==> config.mk <==
export PLATFORM = ihp-sg13g2
export DESIGN_NAME = pq_client_adapter
export DESIGN_NICKNAME = d
export VERILOG_FILES = /design/src/rtl/pq_pkg.sv /design/src/rtl/pq_rsp_fifo.sv /design/src/rtl/pq_client_adapter.sv
export SDC_FILE = /design/constraint.sdc
export NUM_CORES = 1
export LEC_CHECK = 0
export ABC_CLOCK_PERIOD_IN_PS = 1950
export BUFFER_PORTS_ARGS = -buffer_cell sg13g2_buf_2
export CORE_ASPECT_RATIO = 1.25
export CORE_MARGIN = 24
export CORE_UTILIZATION = 50
export DETAILED_ROUTE_END_ITERATION = 12
export PLACE_DENSITY = 0.81
export SYNTH_ARGS = -nofsm -noshare
export SYNTH_HDL_FRONTEND = slang
export SYNTH_SLANG_ARGS = --single-unit
==> constraint.sdc <==
create_clock -name i_CLK -period 1.95 [get_ports i_CLK]
set_input_delay 0.2925 -clock i_CLK [delete_from_list [all_inputs] [get_ports i_CLK]]
set_output_delay 0.2925 -clock i_CLK [all_outputs]
set_load 0.05 [all_outputs]
==> src/rtl/pq_pkg.sv <==
// Shared types for the priority-queue client adapter: FSM states, queue
// operation encoding and the reserved empty-slot key.
package pq_pkg;

    typedef enum logic [0:0] {
        ST_RUN   = 1'b0,
        ST_FLUSH = 1'b1
    } pq_state_e;

    typedef enum logic [1:0] {
        OP_NONE    = 2'd0,
        OP_PUSH    = 2'd1,
        OP_POP     = 2'd2,
        OP_REPLACE = 2'd3
    } pq_op_e;

    // Key value the queue uses to mark an unoccupied slot; never inserted.
    localparam logic [63:0] EMPTY_KEY = 64'd0;

    localparam logic [1:0] RSP_FIFO_FULL = 2'd2;

endpackage

==> src/rtl/pq_rsp_fifo.sv <==
// Two-entry response FIFO for popped queue heads; entry 0 is always the
// head, so o_data comes straight from a register.
module pq_rsp_fifo #(
    parameter int DATA_WIDTH = 16
) (
    input  logic                  i_CLK,
    input  logic                  i_RSTn,
    input  logic                  push,
    input  logic [DATA_WIDTH-1:0] push_data,
    output logic                  o_valid,
    output logic [DATA_WIDTH-1:0] o_data,
    input  logic                  i_ready,
    output logic [1:0]            o_cnt
);

    logic [DATA_WIDTH-1:0] mem0_r;
    logic [DATA_WIDTH-1:0] mem1_r;
    logic [1:0]            cnt_r;
    logic                  drain_s;

    assign drain_s = (cnt_r != 2'd0) && i_ready;
    assign o_valid = (cnt_r != 2'd0);
    assign o_data  = mem0_r;
    assign o_cnt   = cnt_r;

    // Storage and occupancy update; simultaneous push and drain keep the count.
    always_ff @(posedge i_CLK or negedge i_RSTn) begin
        if (!i_RSTn) begin
            mem0_r <= {DATA_WIDTH{1'b0}};
            mem1_r <= {DATA_WIDTH{1'b0}};
            cnt_r  <= 2'd0;
        end else begin
            case ({push, drain_s})
                2'b10: begin
                    if (cnt_r == 2'd0) begin
                        mem0_r <= push_data;
                    end else begin
                        mem1_r <= push_data;
                    end
                    cnt_r <= cnt_r + 2'd1;
                end
                2'b01: begin
                    mem0_r <= mem1_r;
                    cnt_r  <= cnt_r - 2'd1;
                end
                2'b11: begin
                    if (cnt_r == 2'd1) begin
                        mem0_r <= push_data;
                    end else begin
                        mem0_r <= mem1_r;
                        mem1_r <= push_data;
                    end
                end
                default: begin
                    cnt_r <= cnt_r;
                end
            endcase
        end
    end

endmodule

==> src/rtl/pq_client_adapter.sv <==
// Valid/ready front-end for the register-array priority queue: one push, pop
// or replace per cycle, buffered pop responses and drain-to-empty flush.
module pq_client_adapter
    import pq_pkg::*;
#(
    parameter int QUEUE_SIZE = 4,
    parameter int DATA_WIDTH = 16,
    parameter int ENQ_ENA    = 1
) (
    input  logic                            i_CLK,
    input  logic                            i_RSTn,
    input  logic                            i_push_valid,
    input  logic [DATA_WIDTH-1:0]           i_push_data,
    output logic                            o_push_ready,
    input  logic                            i_pop_valid,
    output logic                            o_pop_ready,
    output logic                            o_rsp_valid,
    output logic [DATA_WIDTH-1:0]           o_rsp_data,
    input  logic                            i_rsp_ready,
    input  logic                            i_flush,
    output logic                            o_flush_done,
    output logic                            o_zero_drop,
    output logic [$clog2(QUEUE_SIZE):0]     o_level,
    output logic                            o_pq_wrt,
    output logic                            o_pq_read,
    output logic [DATA_WIDTH-1:0]           o_pq_data,
    input  logic                            i_pq_full,
    input  logic                            i_pq_empty,
    input  logic [DATA_WIDTH-1:0]           i_pq_data
);

    localparam int             LW      = $clog2(QUEUE_SIZE) + 1;
    localparam logic [LW-1:0]  LVL_MAX = LW'(QUEUE_SIZE);

    pq_state_e       state_r;
    pq_op_e          op_s;
    logic            push_ok_s;
    logic            zero_push_s;
    logic            can_pop_s;
    logic            flush_pop_s;
    logic            rsp_push_s;
    logic [1:0]      rsp_cnt_s;
    logic [LW-1:0]   level_r;

    assign push_ok_s   = i_push_valid && (i_push_data != DATA_WIDTH'(EMPTY_KEY));
    assign zero_push_s = i_push_valid && (i_push_data == DATA_WIDTH'(EMPTY_KEY));
    assign can_pop_s   = !i_pq_empty && (rsp_cnt_s != RSP_FIFO_FULL);

    // Same-cycle operation decode; replace wins so a full queue still accepts push+pop.
    always_comb begin
        op_s         = OP_NONE;
        flush_pop_s  = 1'b0;
        o_flush_done = 1'b0;
        o_zero_drop  = 1'b0;
        if (state_r == ST_RUN) begin
            if (push_ok_s && i_pop_valid && can_pop_s) begin
                op_s = OP_REPLACE;
            end else if (i_pop_valid && can_pop_s && !push_ok_s) begin
                op_s = OP_POP;
            end else if (push_ok_s && (ENQ_ENA != 0) && !i_pq_full) begin
                op_s = OP_PUSH;
            end else begin
                op_s = OP_NONE;
            end
            o_zero_drop = zero_push_s;
        end else begin
            flush_pop_s  = !i_pq_empty;
            o_flush_done = i_pq_empty;
        end
    end

    assign o_pq_wrt     = (op_s == OP_PUSH) || (op_s == OP_REPLACE);
    assign o_pq_read    = (op_s == OP_POP) || (op_s == OP_REPLACE) || flush_pop_s;
    assign o_pq_data    = o_pq_wrt ? i_push_data : DATA_WIDTH'(EMPTY_KEY);
    assign o_push_ready = o_pq_wrt || o_zero_drop;
    assign o_pop_ready  = (op_s == OP_POP) || (op_s == OP_REPLACE);
    assign rsp_push_s   = o_pop_ready;
    assign o_level      = level_r;

    // Run/flush state; a flush request while already flushing is ignored.
    always_ff @(posedge i_CLK or negedge i_RSTn) begin
        if (!i_RSTn) begin
            state_r <= ST_RUN;
        end else begin
            case (state_r)
                ST_RUN:   state_r <= i_flush ? ST_FLUSH : ST_RUN;
                ST_FLUSH: state_r <= i_pq_empty ? ST_RUN : ST_FLUSH;
                default:  state_r <= ST_RUN;
            endcase
        end
    end

    // Shadow occupancy, saturating at both ends.
    always_ff @(posedge i_CLK or negedge i_RSTn) begin
        if (!i_RSTn) begin
            level_r <= {LW{1'b0}};
        end else if (((op_s == OP_POP) || flush_pop_s) && (level_r != {LW{1'b0}})) begin
            level_r <= level_r - LW'(1);
        end else if ((op_s == OP_PUSH) && (level_r != LVL_MAX)) begin
            level_r <= level_r + LW'(1);
        end else begin
            level_r <= level_r;
        end
    end

    pq_rsp_fifo #(
        .DATA_WIDTH (DATA_WIDTH)
    ) u_rsp_fifo (
        .i_CLK     (i_CLK),
        .i_RSTn    (i_RSTn),
        .push      (rsp_push_s),
        .push_data (i_pq_data),
        .o_valid   (o_rsp_valid),
        .o_data    (o_rsp_data),
        .i_ready   (i_rsp_ready),
        .o_cnt     (rsp_cnt_s)
    );

endmodule
# Word level (Yosys, flattened, before mapping)
# Cells that the tools add are included.
# word_totals
reg_bits,38
inputBits,40
out_inout_bits,42
word_cells,72
# op_classes
add_sub_neg,4
eq_ne,12
mux,20
bitwise_logic,1
n_reduce_logical,30
# ops
operator,n
2-to-1 mux 16 bit,5
case mux 16 bit (3 select lines),1
case mux 16 bit (2 select lines),1
logical NOT 16 bit,1
nonzero test 16 bit,1
logical AND 1 bit,11
"equality test 2 bit, second input constant",4
nonzero test 2 bit,4
"equality test 2 x 1 -> 1 bit, second input constant",3
2-to-1 mux 1 bit,6
2-to-1 mux 2 bit,3
2-to-1 mux 3 bit,2
"!= test 2 bit, second input constant",3
nonzero test 3 bit,2
logical OR 1 bit,5
case mux 2 bit (2 select lines),1
"adder 3 x 1 -> 3 bit, second input constant",1
logical NOT 1 bit,3
"!= test 3 bit, second input constant",1
AND reduction 3 bit,1
"subtractor 3 x 1 -> 3 bit, second input constant",1
"adder 2 x 1 -> 2 bit, second input constant",1
logical NOT 2 bit,1
"!= test 2 x 1 -> 1 bit, second input constant",1
4 further kinds,4

# Longest topological paths before layout
# Gate-level depths: netlist of the first run.
# logic_depth
word_depth,12
ltp_mapped,8
ltp_nobuf,5

# Modules after synthesis
# Synthesis of the first run repeated with hierarchy kept, for this count alone.
# unflattened
cells_unflattened,253
area_unflattened_um2,4326.9
# by_module_without_submodules
mod,n_inst,cells_per_inst,area_each_um2,seq_area_each_um2
pq_rsp_fifo,1,186,3499.5,1665.6
pq_client_adapter,1,67,827.4,196.0

# Least setup slack after synthesis of the first run
# Ideal clock, no wire load.
# synth_path
path_kind,in2out
startpoint,input i_push_data[7]
endpoint,output o_pq_data[10]
arrival_ns,1.236
t_required_ns,1.657
setup_slack_ns,0.422
cell_stages,7
n_path_buf,3
path_cell_list,nor4_1 nand4_1 buf_2 and3_1 buf_2 buf_2 and2_1
# synth_between
elab_chain_len,10
elab_cells_between_ends,15
cone_classes,2 x eq/ne; 5 x mux; 8 x reduce/logical
# synth_rtl
item,line,source
start: declaration,pq_client_adapter.sv:13,"input logic [DATA_WIDTH-1:0] i_push_data,"
nonzero test 16 bit *,pq_client_adapter.sv:45,assign push_ok_s = i_push_valid && (i_push_data != DATA_WIDTH'(EMPTY_KEY));
logical AND 1 bit *,pq_client_adapter.sv:45,
logical AND 1 bit or logical NOT 1 bit (tied branches),"pq_client_adapter.sv:60, pq_client_adapter.sv:58",
2-to-1 mux 1 bit or logical AND 1 bit (tied branches),"pq_client_adapter.sv:60, pq_client_adapter.sv:58",
2-to-1 mux 2 bit,pq_client_adapter.sv:58,end else if (i_pop_valid && can_pop_s && !push_ok_s) begin
2-to-1 mux 2 bit *,pq_client_adapter.sv:56,if (push_ok_s && i_pop_valid && can_pop_s) begin
2-to-1 mux 2 bit *,pq_client_adapter.sv:55,if (state_r == ST_RUN) begin
equality test 2 x 1 -> 1 bit or equality test 2 bit (tied branches),pq_client_adapter.sv:72,assign o_pq_wrt = (op_s == OP_PUSH) || (op_s == OP_REPLACE);
logical OR 1 bit *,pq_client_adapter.sv:72,
named net o_pq_wrt,pq_client_adapter.sv:24,"output logic o_pq_wrt,"
2-to-1 mux 16 bit *,pq_client_adapter.sv:74,assign o_pq_data = o_pq_wrt ? i_push_data : DATA_WIDTH'(EMPTY_KEY);
end: declaration,pq_client_adapter.sv:26,"output logic [DATA_WIDTH-1:0] o_pq_data,"
# The timed path passes the listed nets; every way through them passes the cells marked *.

# Worst setup path in the final report of the first run
# layout_path
startpoint,"register u_rsp_fifo.cnt_r[1], in the netlist u_rsp_fifo.o_cnt[1]"
endpoint,output o_pq_data[5]
# layout_between
elab_chain_len,10
elab_cells_between_ends,12
cone_classes,3 x eq/ne; 4 x mux; 5 x reduce/logical
# layout_rtl
item,line,source
start: declaration,pq_rsp_fifo.sv:18,logic [1:0] cnt_r;
start signal: assignment,pq_rsp_fifo.sv:40,cnt_r <= cnt_r + 2'd1;
start signal: assignment,pq_rsp_fifo.sv:44,cnt_r <= cnt_r - 2'd1;
start signal: assignment,pq_rsp_fifo.sv:55,cnt_r <= cnt_r;
!= test 2 bit *,pq_client_adapter.sv:47,assign can_pop_s = !i_pq_empty && (rsp_cnt_s != RSP_FIFO_FULL);
logical AND 1 bit *,pq_client_adapter.sv:47,
logical AND 1 bit (2 in a row),pq_client_adapter.sv:58,
2-to-1 mux 2 bit,pq_client_adapter.sv:58,
2-to-1 mux 2 bit *,pq_client_adapter.sv:56,
2-to-1 mux 2 bit *,pq_client_adapter.sv:55,
equality test 2 x 1 -> 1 bit or equality test 2 bit (tied branches),pq_client_adapter.sv:72,
logical OR 1 bit *,pq_client_adapter.sv:72,
2-to-1 mux 16 bit *,pq_client_adapter.sv:74,
# Every way passes the cells marked *; elsewhere a longest branch is shown, timed or not.

==> results of run 1 <==
-- metrics by stage --
| stage | setup WS [ns] | power (mW) | hold slack (ns) |
|---|---|---|---|
| 5_1_grt | 0.1154 | 3.293 | 0.2286 |
| 3_3_place_gp | 0.3516 | 2.801 | 0.3078 |
| 4_1_cts | 0.2400 | 3.170 | 0.2376 |
| 2_1_floorplan | 0.4216 | 2.552 | 0.2986 |
| 6_report | 0.2410 | 3.144 | 0.2443 |
| 3_5_place_dp | 0.3403 | 2.834 | 0.3101 |
-- synth_stat cells --
| cell | number | area (sq um) |
|---|---|---|
| and3_1 | 1 | 12.70 |
| xnor2_1 | 2 | 29.03 |
| dfrbpq_1 | 38 | 1862 |
| and4_1 | 1 | 14.52 |
| mux2_2 | 6 | 119.8 |
| a22oi_1 | 2 | 21.70 |
| nand3b_1 | 1 | 12.70 |
| nor2_1 | 7 | 50.80 |
| nand4_1 | 2 | 21.77 |
| buf_16 | 1 | 45.36 |
| nand2_1 | 2 | 14.52 |
| or2_1 | 1 | 9.072 |
| inv_1 | 6 | 32.66 |
| or3_1 | 1 | 12.70 |
| nand3_1 | 1 | 9.072 |
| a21oi_2 | 1 | 14.52 |
| buf_2 | 3 | 27.22 |
| buf_8 | 3 | 70.76 |
| mux2_1 | 46 | 834.6 |
| nand2b_1 | 4 | 36.29 |
| o21ai_1 | 8 | 72.58 |
| a21oi_1 | 2 | 18.14 |
| nor2b_1 | 2 | 18.14 |
| buf_4 | 2 | 29.03 |
| or2_2 | 2 | 21.77 |
| nor4_1 | 5 | 54.43 |
| nor2b_2 | 1 | 12.70 |
| a221oi_1 | 1 | 14.52 |
| and2_1 | 20 | 181.4 |
-- registers in the layout, indices dropped and copies added, names as in the netlist --
| signal | cells |
|---|---|
| u_rsp_fifo.mem1_r | 16 |
| u_rsp_fifo.o_data | 16 |
| state_r | 1 |
| o_level | 3 |
| u_rsp_fifo.o_cnt | 2 |
-- layer usage --
| layer | up-vias | share of wire (%) |
|---|---|---|
| Metal1 | 829 | - |
| Metal2 | 688 | 62 |
| Metal3 | 22 | 37 |
| Metal4 | 0 | 0.97 |
| Metal5 | - | 0 |
-- area by class of cell --
class,count,area [sq um],share of cell area [%]
Clock buffer,9,130.6,2.911
Clock inverter,2,10.89,0.2426
Inverter,6,32.66,0.7279
Multi-Input combinational cell,119,1608,35.83
Sequential cell,38,1862,41.49
Timing Repair Buffer,96,843.7,18.80
-- logic make-up (layout without fill, tap and decap cells) --
logic type	Yosys count	in the layout	share of synthesized area, %
AO/OA/AOI/OAI	14	14	3.850
XOR/XNOR	2	2	0.7901
multiplexers	52	52	25.98
AND/OR/NAND/NOR	51	51	13.14
flip-flops	38	38	50.67
buffers and inverters	15	113	5.580
-- power by group through the flow --
stage	Combinational (mW)	Clock [mW]	Sequential, mW
floorplan	0.594	0	1.96
global placement	1.11	0	1.69
detailed placement	1.13	0	1.70
CTS	1.14	0.345	1.69
global route	1.20	0.379	1.72
finish	1.12	0.338	1.68
-- critical path, delay by kind of cell, from the launching register on --
kind | cells | cell delay, ns
flip-flops | 1 | 0.22
AND/OR/NAND/NOR | 3 | 0.47
AO/OA/AOI/OAI | 1 | 0.20
buffers and inverters | 2 | 0.32
-- how the worst max path moves through the flow --
stage | cells after the start | start | slack (ns) | to
6_report | 6 | u_rsp_fifo.o_cnt[1] | 0.24 | o_pq_data[5]
5_1_grt | 6 | u_rsp_fifo.o_cnt[1] | 0.12 | o_pq_data[0]
4_1_cts | 6 | u_rsp_fifo.o_cnt[1] | 0.24 | o_pq_data[5]
3_5_place_dp | 7 | i_pq_empty | 0.34 | o_pq_data[5]
3_3_place_gp | 7 | i_pq_empty | 0.35 | u_rsp_fifo.o_data[13]
2_1_floorplan | 7 | i_push_data[7] | 0.42 | o_pq_data[10]
==> flow_summary.ini, run 1 <==
[routing]
dr_wl_metal3_um = 2941
drtIter0Drc = 56
wl_metal2_um = 4831
wl_um = 7849
drc_errors = 0
viasPerCell = 5.700
drt_pass1_iterations = 4
ant_nets = 0
wl_metal4_um = 76
vias = 1539
routedWlPerCell_um = 29.07

[worst_setup_path]
cp-end-kind = primary output
cp_slowest_stage_delay_ns = 0.23
r2r_end = u_rsp_fifo.o_data[6]
reg2regPathDepth = 6
crit_fanout = 8
path_class = reg2out
cp-start-kind = flip-flop
timing.reg2reg.setup_slack_ns = 0.47
required_ns = 1.66
regToRegStartpoint = u_rsp_fifo.o_cnt[1]
path_cells = nor2b_2 > o21ai_1 > and3_1 > buf_1 > and2_1 > buf_2
arrival_ns = 1.42
crit_slowest_cell = and3_1

[cells_and_area]
layout_common_cells = 81 x buf_2, 46 x mux2_1, 38 x dfrbpq_1
num_antenna_cells = 0
post-route-util_pct = 64.81
final_nets = 310
syn_to_final_growth_pct = 22.12
finalNonFillerCells = 270
stdcell_area_sq_um = 4487
layout_commonest_cell = buf_2
fillCellCount = 340
drive_gt1_share_pct = 37.04

[timing]
maxSlewHeadroom_pct = 89.78
fin_crit_sh_pct = 87.64
setup_tns_ns = 0
hold_viol_final = 0
drv_slew = 0
rsz0062_at_grt = false
fmax_mhz = 585.1
worstMarginPinSlew_ns = 0.2563
setup_viol = 0
layout_min_cycle_time_ns = 1.709
skew_ns = 0.003030
drv_fanout = 0

[power_and_ir_drop]
power.density_nw_per_um2 = 700.6
peakVddDrop_uv = 3453
internal_power_mw = 2.214
pwr-share-comb_pct = 35.7
power_frac_seq_pct = 53.5
swShare_pct = 29.55
p_leak_nw = 184.1
pwr-share-clk_pct = 10.7
p_switching_mw = 0.9290

[grt]
grt_pass1_wl_um = 11630
antenna_found_initial = 0
grt_pass1_vias = 1638
top_usage_layer = Metal2
grt_use_metal3_pct = 8.332
grtUsageTotal_pct = 6.169
use_metal4_pct = 0
grt_max_degree = 9
grt.metal2_usage_pct = 17.66
grt-ovfl-total = 0

[place]
dp_hpwl_um = 6753
placed_cells = 259
place.port_buffers = 81
gp_congestion = 0.5150
placed_area_sq_um = 4345

[synthesis]
synthCells = 172
yosysWarnings = 1
synth_nets = 212
ys_ff_latch = 38
seq_area_frac_synth_pct = 50.67
syn_area_per_cell_sq_um = 21.36
syn-cell-area_sq_um = 3674
synthDistinctLibCells = 29

[hold_path]
holdPathStages = 3
min_path_type = in2reg
whs_endpoint = state_r
hold_start = i_flush

[clock_tree]
postCtsSetupBuffers = 0
clock-sinks = 38
cts_max_path_buffers = 2
cts_hold_buf = 0
clk_latency_ns = 0.22
clk_pin_slew_ns = 0.04
htree_levels = 3
ctsResizeCount = 0
cts_tree = built
cts_made_buffers = 9
cts_root_buf = buf_4

[die]
fp.dieW_um = 124.7
dieArea_sq_um = 17930
initial_core_util_pct = 53.07
core_sq_um = 6924
ioPinCount = 82
std_cell_rows = 24
fp.dieH_um = 143.8
tap-cell-count = 0

[run_status]
status = completed

[flow_run]
cap_violations = 0
No activity file was read; power rests on OpenSTA's default activity.
==> run 2, diff against run 1 <==
--- a/config.mk
+++ b/config.mk
@@ -5,13 +5,14 @@
 export SDC_FILE = /design/constraint.sdc
 export NUM_CORES = 1
 export LEC_CHECK = 0
-export ABC_CLOCK_PERIOD_IN_PS = 1950
+export ABC_CLOCK_PERIOD_IN_PS = 1700
 export BUFFER_PORTS_ARGS = -buffer_cell sg13g2_buf_2
 export CORE_ASPECT_RATIO = 1.25
 export CORE_MARGIN = 24
 export CORE_UTILIZATION = 50
 export DETAILED_ROUTE_END_ITERATION = 12
 export PLACE_DENSITY = 0.81
+export SKIP_LAST_GASP = 1
 export SYNTH_ARGS = -nofsm -noshare
 export SYNTH_HDL_FRONTEND = slang
 export SYNTH_SLANG_ARGS = --single-unit
==> constraint.sdc (replaced) <==
create_clock -name i_CLK -period 1.7 [get_ports i_CLK]
set_input_delay 0.255 -clock i_CLK [delete_from_list [all_inputs] [get_ports i_CLK]]
set_output_delay 0.255 -clock i_CLK [all_outputs]
set_load 0.05 [all_outputs]
==> run 2 against run 1 <==
  * Sequential power grew 15%
  * Setup slack lost 0.082 ns
  * Sequential cell count is the same
  * Hold slack lost 0.034 ns
  * Clock power grew 14%
  * Combinational power grew 16%
  * Cell area grew 0.77%
  * Via count grew 1.1%
  * Clock skew grew 0.0023 ns
  * Clock-buffer cell count is the same
  * Critical path type unchanged
  * Highest routed layer unchanged
==> flow_summary.ini, run 2 (same netlist as run 1, synthesis figures left out) <==
[timing]
drv_slew = 0
rsz0062_at_grt = false
fmax_mhz = 648.7
drv_fanout = 0
fin_crit_sh_pct = 90.67
maxSlewHeadroom_pct = 89.87
setup_tns_ns = 0
worstMarginPinSlew_ns = 0.2539
skew_ns = 0.005310
layout_min_cycle_time_ns = 1.541
fin_hold_ws_ns = 0.2102
setup_viol = 0
hold_viol_final = 0

[hold_path]
holdPathStages = 3
min_path_type = in2reg
hold_start = i_flush
whs_endpoint = state_r

[routing]
viasPerCell = 5.700
ant_nets = 0
routedWlPerCell_um = 28.61
drc_errors = 0
drt_pass1_iterations = 4
wl_metal2_um = 4809
wl_metal4_um = 33
wl_um = 7810
dr_wl_metal3_um = 2967
vias = 1556
highest_layer = Metal4
drtIter0Drc = 86

[worst_setup_path]
r2r_end = u_rsp_fifo.o_data[0]
cp_top_family = simple AND/OR/NAND/NOR gates
regToRegStartpoint = u_rsp_fifo.o_cnt[1]
worstPathBufferInverterCount = 2
path_class = reg2out
timing.reg2reg.setup_slack_ns = 0.30
cp-start-kind = flip-flop
cp_slowest_stage_delay_ns = 0.22
path_cells = nor2b_2 > o21ai_1 > and3_1 > buf_1 > and2_1 > buf_2
cp-end-kind = primary output
crit_fanout = 8
reg2regPathDepth = 6
arrival_ns = 1.29
required_ns = 1.44
crit_slowest_cell = dfrbpq_1

[place]
dp_hpwl_um = 6640
place.port_buffers = 81
gp_congestion = 0.5367
placed_area_sq_um = 4365
placed_cells = 260

[grt]
grt-ovfl-total = 0
grt_pass1_wl_um = 11700
grt_max_degree = 9
grtUsageTotal_pct = 6.124
antenna_found_initial = 0
grt_pass1_vias = 1668

[cells_and_area]
drive_gt1_share_pct = 38.10
final_nets = 313
num_antenna_cells = 0
layout_commonest_cell = buf_2
layout_common_cells = 84 x buf_2, 46 x mux2_1, 38 x dfrbpq_1
finalNonFillerCells = 273
syn_to_final_growth_pct = 23.06
stdcell_area_sq_um = 4521
post-route-util_pct = 65.30

[power_and_ir_drop]
power_frac_seq_pct = 53.3
p_switching_mw = 1.069
power.density_nw_per_um2 = 800.4
peakVddDrop_uv = 13120
swShare_pct = 29.54
p_leak_nw = 181.6
internal_power_mw = 2.550
pwr-share-comb_pct = 36.1
pwr-share-clk_pct = 10.7

[die]
ioPinCount = 82
tap-cell-count = 0
initial_core_util_pct = 53.07
core_sq_um = 6924
fp.dieW_um = 124.7
dieArea_sq_um = 17930
std_cell_rows = 24
fp.dieH_um = 143.8

[clock_tree]
cts_hold_buf = 0
clock-sinks = 38
htree_levels = 3
clk_pin_slew_ns = 0.04
clk_latency_ns = 0.22
cts_root_buf = buf_4
ctsResizeCount = 0
cts_max_path_buffers = 2
cts_made_buffers = 9
cts_tree = built
postCtsSetupBuffers = 0

[flow_run]
cap_violations = 0

[run_status]
status = completed
run 2: cell count changes in the layout (fill, tap and decap cells not counted), sizes merged:
cell,before,now
buf,105,108
run 2: worst min-delay path: cells and delay by family:
family | cells | cell delay (ns)
buffers and inverters | 2 | 0.09
AO/OA/AOI/OAI | 1 | 0.05
run 2: area by class of cell:
class / instances / area (sq um)
Clock buffer: 9 / 130.6
Clock inverter: 2 / 10.89
Fill cell: 342 / 2402
Inverter: 6 / 32.66
Multi-Input combinational cell: 119 / 1608
Sequential cell: 38 / 1862
Timing Repair Buffer: 99 / 878.2
run 2: worst max path at each step:
stage                         from                   end  slack (ns)  cells after the start
2_1_floorplan       i_push_data[7]         o_pq_data[10]        0.25                      7
3_3_place_gp            i_pq_empty  u_rsp_fifo.o_data[1]        0.23                      7
3_5_place_dp        i_push_data[7]         o_pq_data[14]        0.19                      7
4_1_cts        u_rsp_fifo.o_cnt[1]         o_pq_data[14]        0.11                      6
5_1_grt        u_rsp_fifo.o_cnt[0]         o_pq_data[14]        0.05                      6
6_report       u_rsp_fifo.o_cnt[1]         o_pq_data[14]        0.16                      6
run 2: stage by stage:
step | power (mW) | setup slack [ns]
finish | 3.619 | 0.1585
global route | 3.795 | 0.04658
CTS | 3.646 | 0.1053
detailed placement | 3.261 | 0.1908
global placement | 3.228 | 0.2262
floorplan | 2.927 | 0.2466
run 2: power by group through the flow:
stage          registers, mW  clock network, mW  logic [mW]
3_3_place_gp            1.94                  0        1.29
4_1_cts                 1.93              0.395        1.32
6_report                1.93              0.386        1.30
3_5_place_dp            1.95                  0        1.31
5_1_grt                 1.97              0.435        1.39
2_1_floorplan           2.24                  0       0.682
run 2: routing by layer:
metal   up-vias  track usage (%)
Metal5        -                0
Metal4        0                0
Metal3       16            8.470
Metal2      701            17.26
Metal1      839                -
==> run 3, diff against run 2 <==
--- a/config.mk
+++ b/config.mk
@@ -9,9 +9,9 @@
 export BUFFER_PORTS_ARGS = -buffer_cell sg13g2_buf_2
 export CORE_ASPECT_RATIO = 1.25
 export CORE_MARGIN = 24
-export CORE_UTILIZATION = 50
+export CORE_UTILIZATION = 51
 export DETAILED_ROUTE_END_ITERATION = 12
-export PLACE_DENSITY = 0.81
+export PLACE_DENSITY = 0.82
 export SKIP_LAST_GASP = 1
 export SYNTH_ARGS = -nofsm -noshare
 export SYNTH_HDL_FRONTEND = slang
==> constraint.sdc (replaced) <==
create_clock -name i_CLK -period 1.7 [get_ports i_CLK]
set_input_delay 0.255 -clock i_CLK [delete_from_list [all_inputs] [get_ports i_CLK]]
set_output_delay 0.255 -clock i_CLK [all_outputs]
set_load 0.02 [all_outputs]
==> run 3 against run 2 <==
  * Routed wire length down 2.8%
  * Sequential cell count unchanged
  * Clock skew down 0.00069 ns
  * Highest routed layer unchanged
  * Critical endpoint is now o_pq_data[3]
  * Clock power up 1%
  * Fmax up 0.59%
  * Largest power group unchanged
==> flow_summary.ini, run 3 (same netlist as run 1, synthesis figures left out) <==
[worst_setup_path]
regToRegStartpoint = u_rsp_fifo.o_cnt[1]
required_ns = 1.44
crit_fanout = 7
setup.worst_path.end = o_pq_data[3]
cp-start-kind = flip-flop
path_class = reg2out
crit_start = u_rsp_fifo.o_cnt[1]
r2r_end = u_rsp_fifo.o_data[2]
arrival_ns = 1.28
cp-end-kind = primary output
reg2regPathDepth = 6
timing.reg2reg.setup_slack_ns = 0.24

[place]
placed_cells = 260
gp_congestion = 0.6070
post-place-ws_ns = 0.1334
place.port_buffers = 81
dp_hpwl_um = 6397

[die]
dieArea_sq_um = 17710
fp.dieH_um = 142.9
tap-cell-count = 0
fp.dieW_um = 123.9
core_sq_um = 6880
std_cell_rows = 24
ioPinCount = 82
initial_core_util_pct = 53.40

[grt]
grtUsageTotal_pct = 6.166
grt_pass1_vias = 1701
grt-ovfl-total = 0
antenna_found_initial = 0
grt_pass1_wl_um = 11620
grt_max_degree = 9

[clock_tree]
clk_pin_slew_ns = 0.04
htree_levels = 3
cts_tree = built
cts_root_buf = buf_4
cts_max_path_buffers = 2
clk_latency_ns = 0.22
ctsResizeCount = 0
clock-sinks = 38
cts_hold_buf = 0
cts_made_buffers = 9

[routing]
drtIter0Drc = 114
wl_metal2_um = 3748
dr_wl_metal3_um = 3765
drt_pass1_iterations = 4
drc_errors = 0
ant_nets = 0
routedWlPerCell_um = 27.92
wl_um = 7594
vias = 1535
viasPerCell = 5.643
wl_metal4_um = 79

[timing]
fmax_mhz = 652.6
fin_hold_ws_ns = 0.2040
setup_ws_ns = 0.1676
fin_crit_sh_pct = 90.14
worstMarginPinSlew_ns = 0.2239
layout_min_cycle_time_ns = 1.532
drv_slew = 0
setup_tns_ns = 0
setup_viol = 0
maxSlewHeadroom_pct = 91.07
hold_viol_final = 0
skew_ns = 0.004624
rsz0062_at_grt = false
drv_fanout = 0

[flow_run]
cap_violations = 0

[cells_and_area]
syn_to_final_growth_pct = 22.57
layout_common_cells = 82 x buf_2, 46 x mux2_1, 38 x dfrbpq_1
num_antenna_cells = 0
layout_commonest_cell = buf_2
final_nets = 312
finalNonFillerCells = 272
drive_gt1_share_pct = 37.13

[hold_path]
hold_start = i_flush
min_path_type = in2reg

[power_and_ir_drop]
power.density_nw_per_um2 = 739.7
peakVddDrop_uv = 4243
power_mw = 3.331
p_leak_nw = 176.8

[run_status]
status = completed
[run 3: cell types whose count changed in the layout (fill, tap and decap cells not counted)]
| cell | delta |
|---|---|
| buf_4 | -1 |
| buf_2 | -2 |
| buf_1 | +2 |
[run 3: layout make-up]
class	count	area, sq um
Clock inverter	2	10.89
Fill cell	345	2377
Clock buffer	9	130.6
Inverter	6	32.66
Timing Repair Buffer	98	860.0
Sequential cell	38	1862
Multi-Input combinational cell	119	1608
[run 3: where the power goes]
part | internal, mW | switching, mW | total, mW
Sequential | 1.78 | 0.149 | 1.92
Clock | 0.197 | 0.193 | 0.390
Combinational | 0.564 | 0.452 | 1.02
Total | 2.54 | 0.794 | 3.33
[run 3: per-stage QoR]
stage / instance area [sq um] / utilization (%)
2_1_floorplan: 3674 / -
3_3_place_gp: 4355 / 63.29
3_5_place_dp: 4355 / 63.29
4_1_cts: 4496 / 65.35
5_1_grt: 4503 / 65.45
6_report: 4503 / 65.45
[run 3: worst max-delay path, stage by stage, from the launching register on]
cell and delay, ns:
dfrbpq_1 0.21, nor2b_2 0.12, o21ai_1 0.14, and3_1 0.21, buf_1 0.16, and2_1 0.11
buf_2 0.10
[run 3: worst min-delay path by stage]
stage,endpoint,cells after the start
after global placement,u_rsp_fifo.o_data[6],1
after global routing,state_r,3
final,state_r,3
after CTS,state_r,3
after floorplan,u_rsp_fifo.mem1_r[3],1
after detailed placement,u_rsp_fifo.o_data[7],1
[run 3: per-layer routing]
layer   track usage (%)  up-vias  share of wire, %
Metal3            10.28       20                50
Metal4          0.02706        0               1.0
Metal5                0        -                 0
Metal2            14.97      681                49
Metal1                -      834                 -
[run 3: what timing repair did]
| action | CTS | global route |
|---|---|---|
| endpoints found under the hold margin | 0 | 0 |
| setup buffers | 0 | 1 |
| endpoints found under the setup margin | 0 | 8 |
